### src/rtl/wr_cmd_queue.sv
// Write-command queue: a FIFO of CPU write commands, each issued to the write controller
// through a one-cycle strobe, with an acknowledge timeout that sets a sticky error flag.
// Optional macro WR_CMD_QUEUE_STATS_EN adds saturating issue and timeout counters.
module wr_cmd_queue #(
  parameter int unsigned DEPTH       = 4,
  parameter int unsigned ACK_TIMEOUT = 16
) (
  input  logic                     clk,
  input  logic                     rst_n,
  input  logic                     i_cmd_valid,
  output logic                     o_cmd_ready,
  input  logic [1:0]               i_cim_sel,
  input  logic                     i_bank_sel,
  input  logic [7:0]               i_row,
  input  logic [10:0]              i_inbuffer_adr,
  input  logic                     i_flush,
  input  logic                     i_err_clr,
  output logic                     o_rw_n,
  output logic                     o_rq_n,
  output logic [1:0]               o_cim_sel,
  output logic                     o_bank_sel,
  output logic [7:0]               o_row,
  output logic [10:0]              o_inbuffer_adr,
  input  logic                     i_wr_busy,
  output logic [$clog2(DEPTH):0]   o_level,
  output logic                     o_err,
  output logic                     o_idle
`ifdef WR_CMD_QUEUE_STATS_EN
  ,
  output logic [15:0]              o_issue_cnt,
  output logic [7:0]               o_timeout_cnt
`endif
);

  localparam int unsigned AW = $clog2(DEPTH);
  localparam int unsigned LW = AW + 1;
  localparam int unsigned TW = $clog2(ACK_TIMEOUT);

  typedef enum logic [1:0] {IDLE, ISSUE, WAIT_ACK, WAIT_DONE} state_t;

  state_t          state_q, state_d;
  logic [21:0]     mem_q [DEPTH];
  logic [AW-1:0]   wr_ptr_q, wr_ptr_d, rd_ptr_q, rd_ptr_d;
  logic [LW-1:0]   level_q, level_d;
  logic [TW-1:0]   timer_q, timer_d;
  logic [21:0]     cmd_q, cmd_d;
  logic            strobe_q, strobe_d;
  logic            err_q, err_d;
  logic            push, pop, timeout;
  logic [21:0]     cmd_in;

  assign cmd_in      = {i_cim_sel, i_bank_sel, i_row, i_inbuffer_adr};
  assign o_cmd_ready = (level_q != LW'(DEPTH));
  assign o_idle      = (state_q == IDLE) && (level_q == '0);
  assign o_rw_n      = strobe_q;
  assign o_rq_n      = strobe_q;
  assign {o_cim_sel, o_bank_sel, o_row, o_inbuffer_adr} = cmd_q;
  assign o_level     = level_q;
  assign o_err       = err_q;

  always_comb begin
    state_d  = state_q;
    timer_d  = timer_q;
    cmd_d    = cmd_q;
    strobe_d = 1'b0;
    pop      = 1'b0;
    timeout  = 1'b0;
    push     = i_cmd_valid && o_cmd_ready && !i_flush;

    unique case (state_q)
      IDLE: begin
        // A flush in the same cycle wins: nothing queued may become in-flight.
        if (level_q != '0 && !i_flush) begin
          pop      = 1'b1;
          cmd_d    = mem_q[rd_ptr_q];
          strobe_d = 1'b1;
          state_d  = ISSUE;
        end
      end
      ISSUE: begin
        timer_d = '0;
        state_d = WAIT_ACK;
      end
      WAIT_ACK: begin
        if (i_wr_busy) begin
          timer_d = '0;
          state_d = WAIT_DONE;
        end else if (timer_q == TW'(ACK_TIMEOUT - 1)) begin
          timeout = 1'b1;
          timer_d = '0;
          state_d = IDLE;
        end else begin
          timer_d = timer_q + TW'(1);
        end
      end
      WAIT_DONE: begin
        if (!i_wr_busy) state_d = IDLE;
      end
      default: state_d = IDLE;
    endcase

    err_d = err_q;
    if (timeout)        err_d = 1'b1;
    else if (i_err_clr) err_d = 1'b0;

    if (i_flush) begin
      wr_ptr_d = '0;
      rd_ptr_d = '0;
      level_d  = '0;
    end else begin
      wr_ptr_d = push ? wr_ptr_q + AW'(1) : wr_ptr_q;
      rd_ptr_d = pop  ? rd_ptr_q + AW'(1) : rd_ptr_q;
      level_d  = level_q + {{(LW-1){1'b0}}, push} - {{(LW-1){1'b0}}, pop};
    end
  end

  always_ff @(posedge clk) begin
    if (push) mem_q[wr_ptr_q] <= cmd_in;
  end

  always_ff @(posedge clk) begin
    if (!rst_n) begin
      state_q  <= IDLE;
      wr_ptr_q <= '0;
      rd_ptr_q <= '0;
      level_q  <= '0;
      timer_q  <= '0;
      cmd_q    <= '0;
      strobe_q <= 1'b0;
      err_q    <= 1'b0;
    end else begin
      state_q  <= state_d;
      wr_ptr_q <= wr_ptr_d;
      rd_ptr_q <= rd_ptr_d;
      level_q  <= level_d;
      timer_q  <= timer_d;
      cmd_q    <= cmd_d;
      strobe_q <= strobe_d;
      err_q    <= err_d;
    end
  end

`ifdef WR_CMD_QUEUE_STATS_EN
  logic [15:0] issue_cnt_q, issue_cnt_d;
  logic [7:0]  timeout_cnt_q, timeout_cnt_d;

  always_comb begin
    issue_cnt_d   = (pop && issue_cnt_q != '1) ? issue_cnt_q + 16'd1 : issue_cnt_q;
    timeout_cnt_d = (timeout && timeout_cnt_q != '1) ? timeout_cnt_q + 8'd1 : timeout_cnt_q;
  end

  always_ff @(posedge clk) begin
    if (!rst_n) begin
      issue_cnt_q   <= '0;
      timeout_cnt_q <= '0;
    end else begin
      issue_cnt_q   <= issue_cnt_d;
      timeout_cnt_q <= timeout_cnt_d;
    end
  end

  assign o_issue_cnt   = issue_cnt_q;
  assign o_timeout_cnt = timeout_cnt_q;
`endif

endmodule

### config.mk
export PLATFORM = ihp-sg13g2
export DESIGN_NAME = wr_cmd_queue
export DESIGN_NICKNAME = d
export VERILOG_FILES = /design/src/rtl/wr_cmd_queue.sv
export SDC_FILE = /design/constraint.sdc
export NUM_CORES = 1
export LEC_CHECK = 0
export BUFFER_PORTS_ARGS = -buffer_cell sg13g2_buf_1
export CORE_MARGIN = 22
export CORE_UTILIZATION = 57
export DETAILED_ROUTE_END_ITERATION = 16
export GPL_ROUTABILITY_DRIVEN = 0
export GPL_TIMING_DRIVEN = 0
export HOLD_SLACK_MARGIN = 0.06
export PLACE_DENSITY = 0.77
export SYNTH_ARGS = -nofsm -noshare
export SYNTH_HDL_FRONTEND = slang
export SYNTH_SLANG_ARGS = --single-unit
### constraint.sdc
create_clock -name clk -period 1.7 [get_ports clk]
set_input_delay 0.17 -clock clk [delete_from_list [all_inputs] [get_ports clk]]
set_output_delay 0.17 -clock clk [all_outputs]
set_load 0.01 [all_outputs]
==> run summary, run 1 <==
The run finished, with violations left. The final reports fail on fanout limit. Entering global routing, the biggest net connects 17 pins.

The maximum fanout along the worst path is 8, and the final critical-path share of the clock period is 89.5%. For this run the aggregate overflow at the end of global routing stands at 0. The number of max-fanout violations in the final report was 1; the final net count was 732. At the later pin of the worst-skew pair, clock insertion delay measures 0.42 ns.

The placement-stage worst setup slack was 0.207 ns; the count of buffers added by post-CTS timing repair for setup was 0. For this design the static power due to leakage is 419 nW. The first routing iteration left 157 violations. The share of the Yosys chip area taken by registers is 57.3%. For the number of tap cells inserted, the log shows 0. The run gives 30.8% as the clock network fraction of total power.

The tools report the area inside the core boundary as 0.0186 mm². The total wirelength of the detailed-routed design is 18.0 mm. The via count of the first global-routing pass was 4,202; the count of nets left with antenna violations after detail routing was 0. For the internal cell power, the log shows 0.00609 W. At the worst endpoint, the arrival time is 1.82 ns. Buffers placed on the I/O ports in this run total 55. Walking the worst path, the cells encountered are buf_2 -> buf_1 -> a21oi_2 -> and3_1 -> buf_8 -> buf_16 -> buf_1 -> mux2_1.

The combinational cell fraction of total power is 7.2%, and the final core utilization is 72.0%. Across the routed clock network, the largest skew measured is 0.00655 ns. The actual transition at the worst max-transition pin works out to 0.445 ns. The run gives 1 as the Yosys warning count.

The routed layout has 3,838 vias. The tools report the first-pass iteration count of the detailed router as 4. Startpoint type of the worst setup path: a flop. For the maximum buffer depth of the clock tree, the log shows 3. The total count of max-transition violations in the final report is 0. The highest layer used for signal routing was Metal4. Maximum level of the CTS H-tree: 5. By instance count, the cell type seen most on the critical path is sg13g2_buf_1. The initial antenna violation count is 0.

The clock net in this run drives a total of 125 sinks. The first global-routing pass estimated 28.9 mm of wire. The initial utilization of the core area, before any placement, comes to 57.4%. For this design the total switching power over the nets is 0.00114 W. The width of the die works out to 181 µm. In the layout the commonest cells are sg13g2_dfrbpq_1, sg13g2_tiehi, sg13g2_mux2_1, sg13g2_buf_1, sg13g2_buf_4. TritonCTS built the clock tree. The tree is rooted in a sg13g2_buf_4. Synthesis inferred 125 register bits.

The die is 181 µm tall. The required arrival time at the worst endpoint was 2.00 ns; the post-synthesis instance area was 0.0107 mm². Across the run, the number of max-cap violations was 0.

For this block, wires on Metal2 add up to 10.2 mm. The average cell area after synthesis was 24.9 µm²; the number of standard cells after synthesis was 429. Across every metal layer, demand over resource in global routing totals 7.63%. Setup slack on the critical path of the routed design comes to 0.178 ns. Static timing analysis puts the maximum clock frequency at 657 MHz.

Post-synthesis to final-layout area growth: 25.4%. The count of endpoints failing hold in the final timing report was 0; the share of layout cells above drive strength 1 was 13.9%. The area enclosed by the die boundary is 0.0327 mm². The final number of setup-violating endpoints is 0.

The tools report the capturing element type of the critical path as a flop. 0 antenna diodes ended up in the layout. The post-route setup TNS was 0 ns.

Via density per instance: 5.44. The wire-length estimate of the detail-placed layout is 13.4 mm. Class of the worst hold path: in -> reg. The run gives 61.9% as the share of total power in sequential cells.

On the critical path, the stage with the largest delay is an instance of sg13g2_buf_1. In this run, distinct cell masters in the synthesized netlist total 32. The power per unit of standard cell area was 539 mW/mm²; the wire length on Metal3 was 7.55 mm.

The total DRC errors in the routed layout was 0. The switching share of power is 15.8%, and the time the worst path needs with I/O delays and setup is 1.52 ns. Wire segments on Metal4 add up to 258 µm in the final route. Setup repair after global routing left no endpoint under its margin. For this design the top-level I/O count stands at 58. After detailed routing, the average wire length per cell comes to 25.5 µm. The maximum cell stage delay along the critical path was 0.26 ns.

The floorplan has 36 rows. The worst setup path is of the reg -> reg kind. In this run the tightest slew margin relative to its limit is 82.2%.

Buffers inserted during clock tree synthesis total 49. The largest vdd supply drop is 4.33 mV, and the clock-pin slew on the worst setup and hold paths is 0.04 ns.
==> final timing paths <==
check / from / endpoint / slack (ns) / depth (start not counted)
min: i_cmd_valid / wr_ptr_q[0]$_SDFFE_PP0P_ / 0.08 / 5
max reg2reg: o_level[2]$_SDFF_PP0_ / mem_q[3][19]$_DFFE_PP_ / 0.18 / 8
max: o_level[2]$_SDFF_PP0_ / mem_q[3][19]$_DFFE_PP_ / 0.18 / 8
min reg2reg: cmd_q[17]$_SDFFE_PN0P_ / cmd_q[17]$_SDFFE_PN0P_ / 0.29 / 2
==> cell type report <==
| type | count | area (µm²) |
|---|---|---|
| plain buffers | 37 | 659 |
| fillers | 813 | 5210 |
| clock buffers | 49 | 856 |
| flip-flops and latches | 125 | 6120 |
| multi-input cells | 260 | 3860 |
| tie cells | 125 | 907 |
| repair buffers | 100 | 943 |
| inverters | 6 | 32.7 |
| clock inverters | 3 | 16.3 |
==> per-stage QoR <==
| stage | hold WS, ns | area, µm² | instances | power [W] |
|---|---|---|---|---|
| final | 0.0804 | 13400 | 705 | 0.00723 |
| after global routing | 0.0706 | 13400 | 705 | 0.00747 |
| after CTS | 0.0675 | 13400 | 705 | 0.00725 |
| after detailed placement | 0.283 | 12100 | 629 | 0.00500 |
| after global placement | 0.282 | 12000 | 608 | 0.00496 |
| after floorplan | 0.297 | 11600 | 553 | 0.00486 |
==> routing by layer <==
metal | global-route usage [%] | vias to the layer above
Metal1 | - | 2067
Metal2 | 19.9 | 1726
Metal3 | 11.6 | 45
Metal4 | 0 | 0
Metal5 | 0 | -
==> registers in the layout (all words and copies together) (netlist names) <==
register	flops
timer_q	4
rd_ptr_q	2
mem_q	88
o_err	1
cmd_q	22
o_level	3
wr_ptr_q	2
state_q	2
o_rq_n	1
==> Yosys cell counts, drive strengths merged <==
library cell / number / area share (%)
inv: 6 / 0.31
and2: 5 / 0.42
nor3: 7 / 0.73
or3: 1 / 0.12
and3: 2 / 0.24
mux4: 22 / 7.8
nand3b: 2 / 0.24
nand2b: 8 / 0.68
xnor2: 4 / 0.54
or2: 2 / 0.17
nor2: 12 / 0.85
a22oi: 3 / 0.30
and4: 1 / 0.14
mux2: 90 / 15
a21o: 3 / 0.36
buf: 37 / 6.2
nand3: 6 / 0.51
nor2b: 4 / 0.34
a21oi: 9 / 0.82
nand2: 47 / 3.8
o21ai: 31 / 2.6
dfrbpq: 125 / 57
tiehi: 1 / 0.068
nor4: 1 / 0.10
==> worst max-delay path, delay by kind of cell (launching register included) <==
kind            cells  cell delay, ns
buf+inv             5            0.64
flops               1            0.17
mux                 1            0.23
compound gates      1            0.17
simple gates        1            0.18
==> kinds of logic (layout without fill, tap and decap cells) <==
logic type | count (synthesis) | after routing | synth area share [%]
compound gates | 46 | 46 | 4.11
xor+xnor | 4 | 4 | 0.543
buf+inv | 43 | 195 | 6.47
flops | 125 | 125 | 57.3
mux | 112 | 112 | 23.1
other cells | 1 | 125 | 0.0679
simple gates | 98 | 98 | 8.37
==> timing repair <==
item | in CTS | in global routing
hold buffers | 24 | 0
endpoints found under the hold margin | 95 | 0
gates resized for setup | 0 | 0
==> power groups by stage <==
stage                     clock, W  combinational (W)  sequential (W)
final                      0.00223           0.000524         0.00447
after global routing       0.00241           0.000570         0.00449
after CTS                  0.00225           0.000524         0.00448
after detailed placement         0           0.000483         0.00452
after global placement           0           0.000461         0.00450
after floorplan                  0           0.000378         0.00448
Power figures use the tool's default switching activity.
==> inputs of run 2 (changes only) <==
--- a/config.mk
+++ b/config.mk
@@ -5,6 +5,7 @@
 export SDC_FILE = /design/constraint.sdc
 export NUM_CORES = 1
 export LEC_CHECK = 0
+export ABC_AREA = 1
 export BUFFER_PORTS_ARGS = -buffer_cell sg13g2_buf_1
 export CORE_MARGIN = 22
 export CORE_UTILIZATION = 57
@@ -13,6 +14,7 @@
 export GPL_TIMING_DRIVEN = 0
 export HOLD_SLACK_MARGIN = 0.06
 export PLACE_DENSITY = 0.77
+export RECOVER_POWER = 25
 export SYNTH_ARGS = -nofsm -noshare
 export SYNTH_HDL_FRONTEND = slang
 export SYNTH_SLANG_ARGS = --single-unit
==> run 2 against run 1 <==
  * The run still ends with fanout limit unresolved
  * Critical path depth up 2
  * Utilization up 2.9 points
  * Clock power is 2% higher
  * Final cell count rose by 35%
  * Via count is 35% higher
  * Total power decreased by 0.15%
  * Global-route usage increased by 1.6 points
  * Final area increased by 0.45%
  * Flip-flop and latch count unchanged
==> run summary, run 2 <==
The run finished, with violations left. The final reports fail on fanout limit. The most common cell after layout, fill and taps aside was sg13g2_o21ai_1. The power per unit of standard cell area came out at 536 mW/mm² (-0.60%).

After synthesis, the cell types taking the most area are sg13g2_dfrbpq_1, sg13g2_o21ai_1, sg13g2_a21oi_1. Number of tap cells inserted: 0 (unchanged). The clock root buffer master is sg13g2_buf_4. The die height was 180 µm (-0.47%).

The total of fill cells in the finished design is 812 (-0.12%), and the clock skew is 0.00865 ns (+0.00209 ns). The total DRC errors in the routed layout is 0 (unchanged), and the maximum fanout along the worst path is 8 (unchanged). The tools report the largest net degree at the start of global routing as 17 (unchanged). Count of nets left with antenna violations after detail routing: 0 (unchanged).

The endpoint arrival time on the critical path is 1.82 ns (about the same), and the clock-pin slew on the worst setup and hold paths is 0.04 ns (about the same). The total vias in the final route is 5,188 (+35%), and the reported net switching power is 0.00128 W (+12%). Area share of the largest cell type after synthesis: 58.0% (+0.72 points).

Counting stages on the worst path, the most repeated cell is sg13g2_o21ai_1. The post-synthesis instance area is 0.0106 mm² (-1.2%). The via count of the first global-routing pass was 5,312 (+26%). The residual overflow from global routing is 0 (unchanged).

The largest total area in the synthesized netlist belongs to sg13g2_dfrbpq_1. The width of the die is 180 µm (-0.47%), and the first-pass iteration count of the detailed router is 4 (unchanged). The CTS buffer count is 49 (unchanged), and the count of unique library cells instantiated by Yosys is 24 (-25%). Via density per instance: 5.44 (-0.11%).

The tools report the global-route wire length before repair as 35.0 mm (+21%). For the number of cell rows, the log shows 35 (-2.8%). Counting instances in the post-synthesis netlist gives the leading cell types as sg13g2_o21ai_1, sg13g2_dfrbpq_1, sg13g2_inv_1. The worst hold slack came out at 0.115 ns (+0.0345 ns).

The path type of the worst setup path is reg -> reg. The total wirelength of the detailed-routed design is 22.0 mm (+22%). STA classifies the critical path startpoint as a flop.

The count of endpoints failing hold in the final timing report was 0 (unchanged); the max-slew headroom at the worst pin was 88.2% (+6.0 points). The maximum cell stage delay along the critical path was 0.22 ns (-0.04 ns); the number of standard cells after synthesis was 655 (+53%). The area enclosed by the die boundary is 0.0324 mm² (-0.94%). The post-synthesis to final-layout area growth works out to 27.6%. The maximum clock frequency was 656 MHz (-0.19%).

The share of layout cells above drive strength 1 was 9.12% (-4.8 points). The critical path goes through buf_4 -> inv_1 -> buf_2 -> buf_1 -> buf_2 -> buf_1 -> o21ai_1 -> o21ai_1 -> o21ai_1 -> a21oi_1. The class of the worst hold path was in -> reg.

The run gives 9.23% (+1.6 points) as the global routing usage summed across all routing layers. The run gives 362 nW (-14%) as the cell leakage power. The clock latency reported for the late side of the worst-skew pair is 0.43 ns (about the same). The largest registers in the layout are mem_q: 88 flops, cmd_q: 22 flops, timer_q: 4 flops. The tools report the area inside the core boundary as 0.0180 mm² (-3.5%).

The register with the highest flop count is mem_q. The slowest stage of the critical path is the sg13g2_buf_1 cell. The starting DRC count in detailed routing came out at 233 (+48%).

The internal cell power was 0.00594 W (-2.4%); the final number of setup-violating endpoints was 0 (unchanged). The largest vdd supply drop is 7.80 mV (+80%), and the top-level I/O count is 58 (unchanged). Setup repair after global routing left no endpoint under its margin. The switching share of power came out at 17.7% (+1.9 points).

In the layout the commonest cells are sg13g2_o21ai_1, sg13g2_dfrbpq_1, sg13g2_tiehi, sg13g2_buf_1, sg13g2_inv_1. The average cell area after synthesis is 16.1 µm² (-35%). The run gives 7.4% (+0.2 points) as the combinational cell fraction of total power. The count of inserted antenna diode cells came out at 0 (unchanged). The tools report the maximum level of the CTS H-tree as 5 (unchanged). The number of flip-flops in the largest register works out to 88 (unchanged). The share of total power in sequential cells is 61.1% (-0.8 points), and the register area share after synthesis is 58.0% (+0.72 points). The clock network fraction of total power is 31.4% (+0.6 points).

The wire length per cell after detailed routing was 23.1 µm (-9.6%); the number of buffer cells added on primary ports was 56 (+1.8%). For the starting utilization of the core area, the log shows 58.7% (+1.3 points). The Yosys warning count was 1 (unchanged). The HPWL after detailed placement came out at 16.6 mm (+24%).

Yosys instantiated no cell more often than sg13g2_o21ai_1. The tools report the capturing element type of the critical path as a flop. The run gives 0 (unchanged) as the total count of max-transition violations in the final report. The run gives 0 (unchanged) as the number of max-cap violations. The total of flip-flops plus latches after synthesis was 125 (unchanged); the actual transition at the worst max-transition pin was 0.295 ns (-0.150 ns). The logs give 0 (unchanged) for the initial antenna violation count and 0 ns (unchanged) for the post-route setup TNS.

The number of max-fanout violations in the final report is 1 (unchanged). The predominant post-synthesis flop cell is sg13g2_dfrbpq_1. The required arrival time at the worst endpoint was 1.99 ns (about the same); the final net count was 981 (+34%). The time the worst path needs with I/O delays and setup is 1.52 ns (+0.00284 ns), and the clock net sink count is 125 (unchanged). The tools report the maximum buffer depth of the clock tree as 3 (unchanged). TritonCTS built the clock tree.

The final critical-path share of the clock period was 89.7% (+0.17 points).
run 2: layout make-up:
class | instances | area, µm² | share of cell area [%]
clock buffer | 49 | 856 | 6.36
multi-input combinational | 401 | 3430 | 25.5
inverter | 85 | 464 | 3.45
timing repair buffer | 123 | 1150 | 8.52
buffer | 43 | 513 | 3.81
clock inverter | 3 | 16.3 | 0.121
sequential | 125 | 6120 | 45.5
tie | 125 | 907 | 6.74
run 2: metrics by stage:
| step | std cells | total power [W] | setup slack (ns) | utilization [%] | area [µm²] |
|---|---|---|---|---|---|
| 6_report | 954 | 0.00722 | 0.176 | 74.9 | 13500 |
| 5_1_grt | 954 | 0.00748 | 0.0332 | 74.9 | 13500 |
| 4_1_cts | 952 | 0.00722 | 0.104 | 74.8 | 13500 |
| 3_5_place_dp | 873 | 0.00494 | 0.00896 | 67.5 | 12100 |
| 3_3_place_gp | 835 | 0.00490 | 0.503 | 66.0 | 11900 |
| 2_1_floorplan | 779 | 0.00478 | 0.628 | - | 11500 |
run 2: routing by layer:
metal	GRT usage, %	up-vias	wire [µm]
Metal5	0	-	0
Metal4	0.0275	0	713
Metal3	13.6	140	9060
Metal2	24.6	2331	12200
Metal1	-	2717	-
run 2: logic make-up (layout without fill, tap and decap cells):
family | after synthesis | after routing | synth area share (%)
compound gates | 236 | 236 | 20.4
xor+xnor | 1 | 1 | 0.138
buf+inv | 128 | 303 | 9.27
flops | 125 | 125 | 58.0
other cells | 1 | 125 | 0.0688
simple gates | 164 | 164 | 12.1
run 2: final timing paths:
check | from | to | slack, ns | cells past startpoint
worst max register to register | rd_ptr_q[0]$_SDFFE_PP0P_ | cmd_q[7]$_SDFFE_PN0P_ | 0.18 | 10
worst min register to register | cmd_q[10]$_SDFFE_PN0P_ | cmd_q[10]$_SDFFE_PN0P_ | 0.29 | 2
worst max-delay path | rd_ptr_q[0]$_SDFFE_PP0P_ | cmd_q[7]$_SDFFE_PN0P_ | 0.18 | 10
worst min-delay path | i_cmd_valid | wr_ptr_q[0]$_SDFFE_PP0P_ | 0.11 | 5
run 2: timing repair:
item | 4_1_cts | 5_1_grt
resized for setup | 1 | 0
endpoints found under the hold margin | 101 | 0
setup buffers | 0 | 2
hold buffers | 27 | 0
endpoints found under the setup margin | 2 | 8
run 2: worst max-delay path: cells and delay by family (launching register included):
| kind | cells | cell delay (ns) |
|---|---|---|
| buf+inv | 6 | 0.83 |
| compound gates | 4 | 0.38 |
| flops | 1 | 0.17 |
run 2: power by group through the flow:
stage | registers [W] | logic, W | clock network [W]
6_report | 0.00441 | 0.000535 | 0.00227
5_1_grt | 0.00442 | 0.000610 | 0.00244
4_1_cts | 0.00441 | 0.000527 | 0.00228
3_5_place_dp | 0.00445 | 0.000486 | 0
3_3_place_gp | 0.00444 | 0.000459 | 0
2_1_floorplan | 0.00443 | 0.000343 | 0
==> inputs of run 3 (changes only) <==
--- a/config.mk
+++ b/config.mk
@@ -7,7 +7,7 @@
 export LEC_CHECK = 0
 export ABC_AREA = 1
 export BUFFER_PORTS_ARGS = -buffer_cell sg13g2_buf_1
-export CORE_MARGIN = 22
+export CORE_MARGIN = 20
 export CORE_UTILIZATION = 57
 export DETAILED_ROUTE_END_ITERATION = 16
 export GPL_ROUTABILITY_DRIVEN = 0
==> run 3 against run 2 <==
  * The run still ends with fanout limit unresolved
  * Count of clock-buffer cells in the layout is the same
  * Flip-flop and latch count is the same
  * Setup slack lost 0.045 ns
  * Non-clock buffer count grew 1
  * Critical path depth is the same
  * First-iteration DRC count grew 11%
  * Sequential power is essentially flat
  * Clock skew grew 0.0014 ns
  * Die area shrank 4.4%
==> run summary, run 3 (synthesis results as in run 2) <==
STA classifies the critical path endpoint as a flop. The tools report the largest vdd supply drop as 7.26 mV (-6.9%). The time the worst path needs with I/O delays and setup works out to 1.57 ns (+0.0448 ns). The worst hold path belongs to the class in -> reg. The CTS buffer count is 49 (unchanged), and the endpoint arrival time on the critical path is 1.87 ns (+0.05 ns).

The width of the die is 176 µm (-2.2%). Worst flop-to-flop path endpoint: cmd_q[4]$_SDFFE_PN0P_. The number of max-fanout violations in the final report came out at 1 (unchanged). Setup repair after global routing left no endpoint under its margin. The power per unit of standard cell area came out at 537 mW/mm² (+0.10%). Final net count: 982 (+0.10%). Number of flip-flops in the largest register: 88 (unchanged). The actual transition at the worst max-transition pin came out at 0.299 ns (+0.00383 ns).

The largest registers in the layout are mem_q: 88 flops, cmd_q: 22 flops, timer_q: 4 flops. The logs give 637 MHz (-2.9%) for the maximum clock frequency and 827 (+1.8%) for the total of fill cells in the finished design. The HPWL after detailed placement was 16.6 mm (about the same). The checks that failed: fanout limit. The library cell used most frequently in the layout, excluding fill and tap cells, is sg13g2_o21ai_1. The setup slack of the worst register-to-register path was 0.13 ns (-0.04 ns); the cell depth of the worst hold path was 5 (unchanged). The total vias in the final route was 5,260 (+1.4%); the count of inserted antenna diode cells was 0 (unchanged). The maximum buffer depth of the clock tree was 3 (unchanged).

The area inside the core boundary is 0.0180 mm² (unchanged), and the maximum cell stage delay along the critical path is 0.22 ns (about the same). The number of cells on the worst reg-to-reg path came out at 10 (unchanged). Traced cell by cell, the critical path runs through buf_4 -> inv_1 -> buf_2 -> buf_1 -> buf_2 -> buf_1 -> o21ai_1 -> o21ai_1 -> o21ai_1 -> a21oi_1. The critical path in this run is classified as reg -> reg. The logs give 0 (unchanged) for the number of tap cells inserted and 955 (+0.10%) for the number of non-filler instances in the completed layout.

The number of buffer cells added on primary ports is 56 (unchanged). The clock root buffer master was sg13g2_buf_4. The final critical-path share of the clock period came out at 92.3% (+2.6 points).

The die height works out to 176 µm (-2.2%). The count of endpoints failing hold in the final timing report is 0 (unchanged). The register with the highest flop count was mem_q. The final non-filler cell area is 0.0135 mm² (about the same), and the count of nets left with antenna violations after detail routing is 0 (unchanged). The post-route setup TNS was 0 ns (unchanged).

In this run the most critical hold path is launched from i_cmd_valid. The total cell area at the placement stage is 0.0121 mm² (unchanged). The clock skew was 0.0101 ns (+0.00143 ns). The post-synthesis to final-layout area growth is 27.7% (about the same), and the via count of the first global-routing pass is 5,362 (+0.94%). The placement-stage worst setup slack is 0.0170 ns (+0.00809 ns). For the placed instance count, the log shows 873 (unchanged). The total DRC errors in the routed layout was 0 (unchanged); the residual overflow from global routing was 0 (unchanged). The global-route wire length before repair was 35.1 mm (+0.33%). The run gives 17 (unchanged) as the largest net degree at the start of global routing. The area enclosed by the die boundary was 0.0310 mm² (-4.4%). TritonCTS built the clock tree. The wire length per cell after detailed routing works out to 23.1 µm (about the same). The initial antenna violation count was 0 (unchanged).

The required arrival time at the worst endpoint is 2.00 ns (about the same). For the total wirelength of the detailed-routed design, the log shows 22.1 mm (+0.20%). The run gives 0 (unchanged) as the total count of max-transition violations in the final report. The via density per instance is 5.51 (+1.3%), and the starting DRC count in detailed routing is 259 (+11%). The cell family with the largest share of critical-path delay is buffers and inverters.

The startpoint identified for the worst register-to-register timing path is rd_ptr_q[0]$_SDFFE_PP0P_. The tools report the number of cell rows as 35 (unchanged). In the layout the commonest cells are sg13g2_o21ai_1, sg13g2_dfrbpq_1, sg13g2_tiehi, sg13g2_buf_1, sg13g2_inv_1.

The flow ran to the end, but the final reports show violations. The clock net sink count was 125 (unchanged). The cell leakage power came out at 357 nW (-1.3%).

For the final worst setup slack, the log shows 0.131 ns (-0.0448 ns). The number of max-cap violations was 0 (unchanged); the first-pass iteration count of the detailed router was 4 (unchanged). Slowest cell on the critical path: sg13g2_buf_1. For the max-slew headroom at the worst pin, the log shows 88.1% (-0.15 points). The cell that appears most often on the critical path is sg13g2_o21ai_1.

The worst path buffer plus inverter count came out at 6 (unchanged). The top-level I/O count was 58 (unchanged). The share of layout cells above drive strength 1 came out at 9.21% (+0.095 points). STA classifies the critical path startpoint as a flop. The worst hold endpoint is wr_ptr_q[0]$_SDFFE_PP0P_. The global routing usage summed across all routing layers was 9.82% (+0.58 points); the clock latency reported for the late side of the worst-skew pair was 0.43 ns (about the same). The clock-pin slew on the worst setup and hold paths is 0.04 ns (about the same), and the final number of setup-violating endpoints is 0 (unchanged).

The maximum level of the CTS H-tree is 5 (unchanged), and the maximum fanout along the worst path is 8 (unchanged). The starting utilization of the core area was 58.7% (unchanged).
## run 3: how the worst max path moves through the flow
| stage | slack [ns] | end | from | depth (start not counted) |
|---|---|---|---|---|
| 2_1_floorplan | 0.63 | mem_q[3][14]$_DFFE_PP_ | o_level[1]$_SDFF_PP0_ | 8 |
| 4_1_cts | 0.10 | mem_q[3][9]$_DFFE_PP_ | o_level[1]$_SDFF_PP0_ | 10 |
| 6_report | 0.13 | cmd_q[4]$_SDFFE_PN0P_ | rd_ptr_q[0]$_SDFFE_PP0P_ | 10 |
| 3_5_place_dp | 0.02 | mem_q[3][9]$_DFFE_PP_ | o_level[1]$_SDFF_PP0_ | 10 |
| 5_1_grt | 0.02 | cmd_q[7]$_SDFFE_PN0P_ | rd_ptr_q[0]$_SDFFE_PP0P_ | 10 |
| 3_3_place_gp | 0.51 | mem_q[3][12]$_DFFE_PP_ | o_level[1]$_SDFF_PP0_ | 8 |
## run 3: routing by layer
metal | GRT usage [%] | wire length [µm] | vias to the layer above
Metal5 | 0 | 0 | -
Metal4 | 0.396 | 1050 | 0
Metal3 | 14.5 | 8980 | 169
Metal2 | 25.8 | 12000 | 2365
Metal1 | - | - | 2726
## run 3: power breakdown
group | switching [W] | internal, W | total [W]
clock network | 0.000877 | 0.00140 | 0.00228
logic | 0.000318 | 0.000220 | 0.000538
registers | 0.0000938 | 0.00432 | 0.00441
total | 0.00129 | 0.00594 | 0.00723
## run 3: area by class of cell
type	count	area (µm²)	area share [%]
Inverter	85	464	3.45
Multi-Input combinational cell	401	3440	25.5
Buffer	43	513	3.81
Timing Repair Buffer	124	1150	8.57
Sequential cell	125	6120	45.5
Tie cell	125	907	6.73
Clock inverter	3	16.3	0.121
Clock buffer	49	856	6.36
## run 3: through the flow
step	power (W)	hold slack (ns)	utilization, %
6_report	0.00723	0.120	75.0
5_1_grt	0.00745	0.121	75.0
4_1_cts	0.00721	0.111	74.8
3_5_place_dp	0.00494	0.278	67.5
3_3_place_gp	0.00490	0.274	66.0
2_1_floorplan	0.00478	0.264	-
## run 3: worst min-delay path, cell delays in order
cell and delay [ns]:
sg13g2_buf_1 0.06, sg13g2_nand3_1 0.09, sg13g2_buf_4 0.10, sg13g2_nand2_1 0.04
sg13g2_a21oi_1 0.05
## run 3: what timing repair did
item,4_1_cts,5_1_grt
setup endpoints to repair,1,9
setup buffers,0,3
hold endpoints to repair,101,0
gates resized for setup,1,0
hold buffers,27,0
pin swaps,0,0
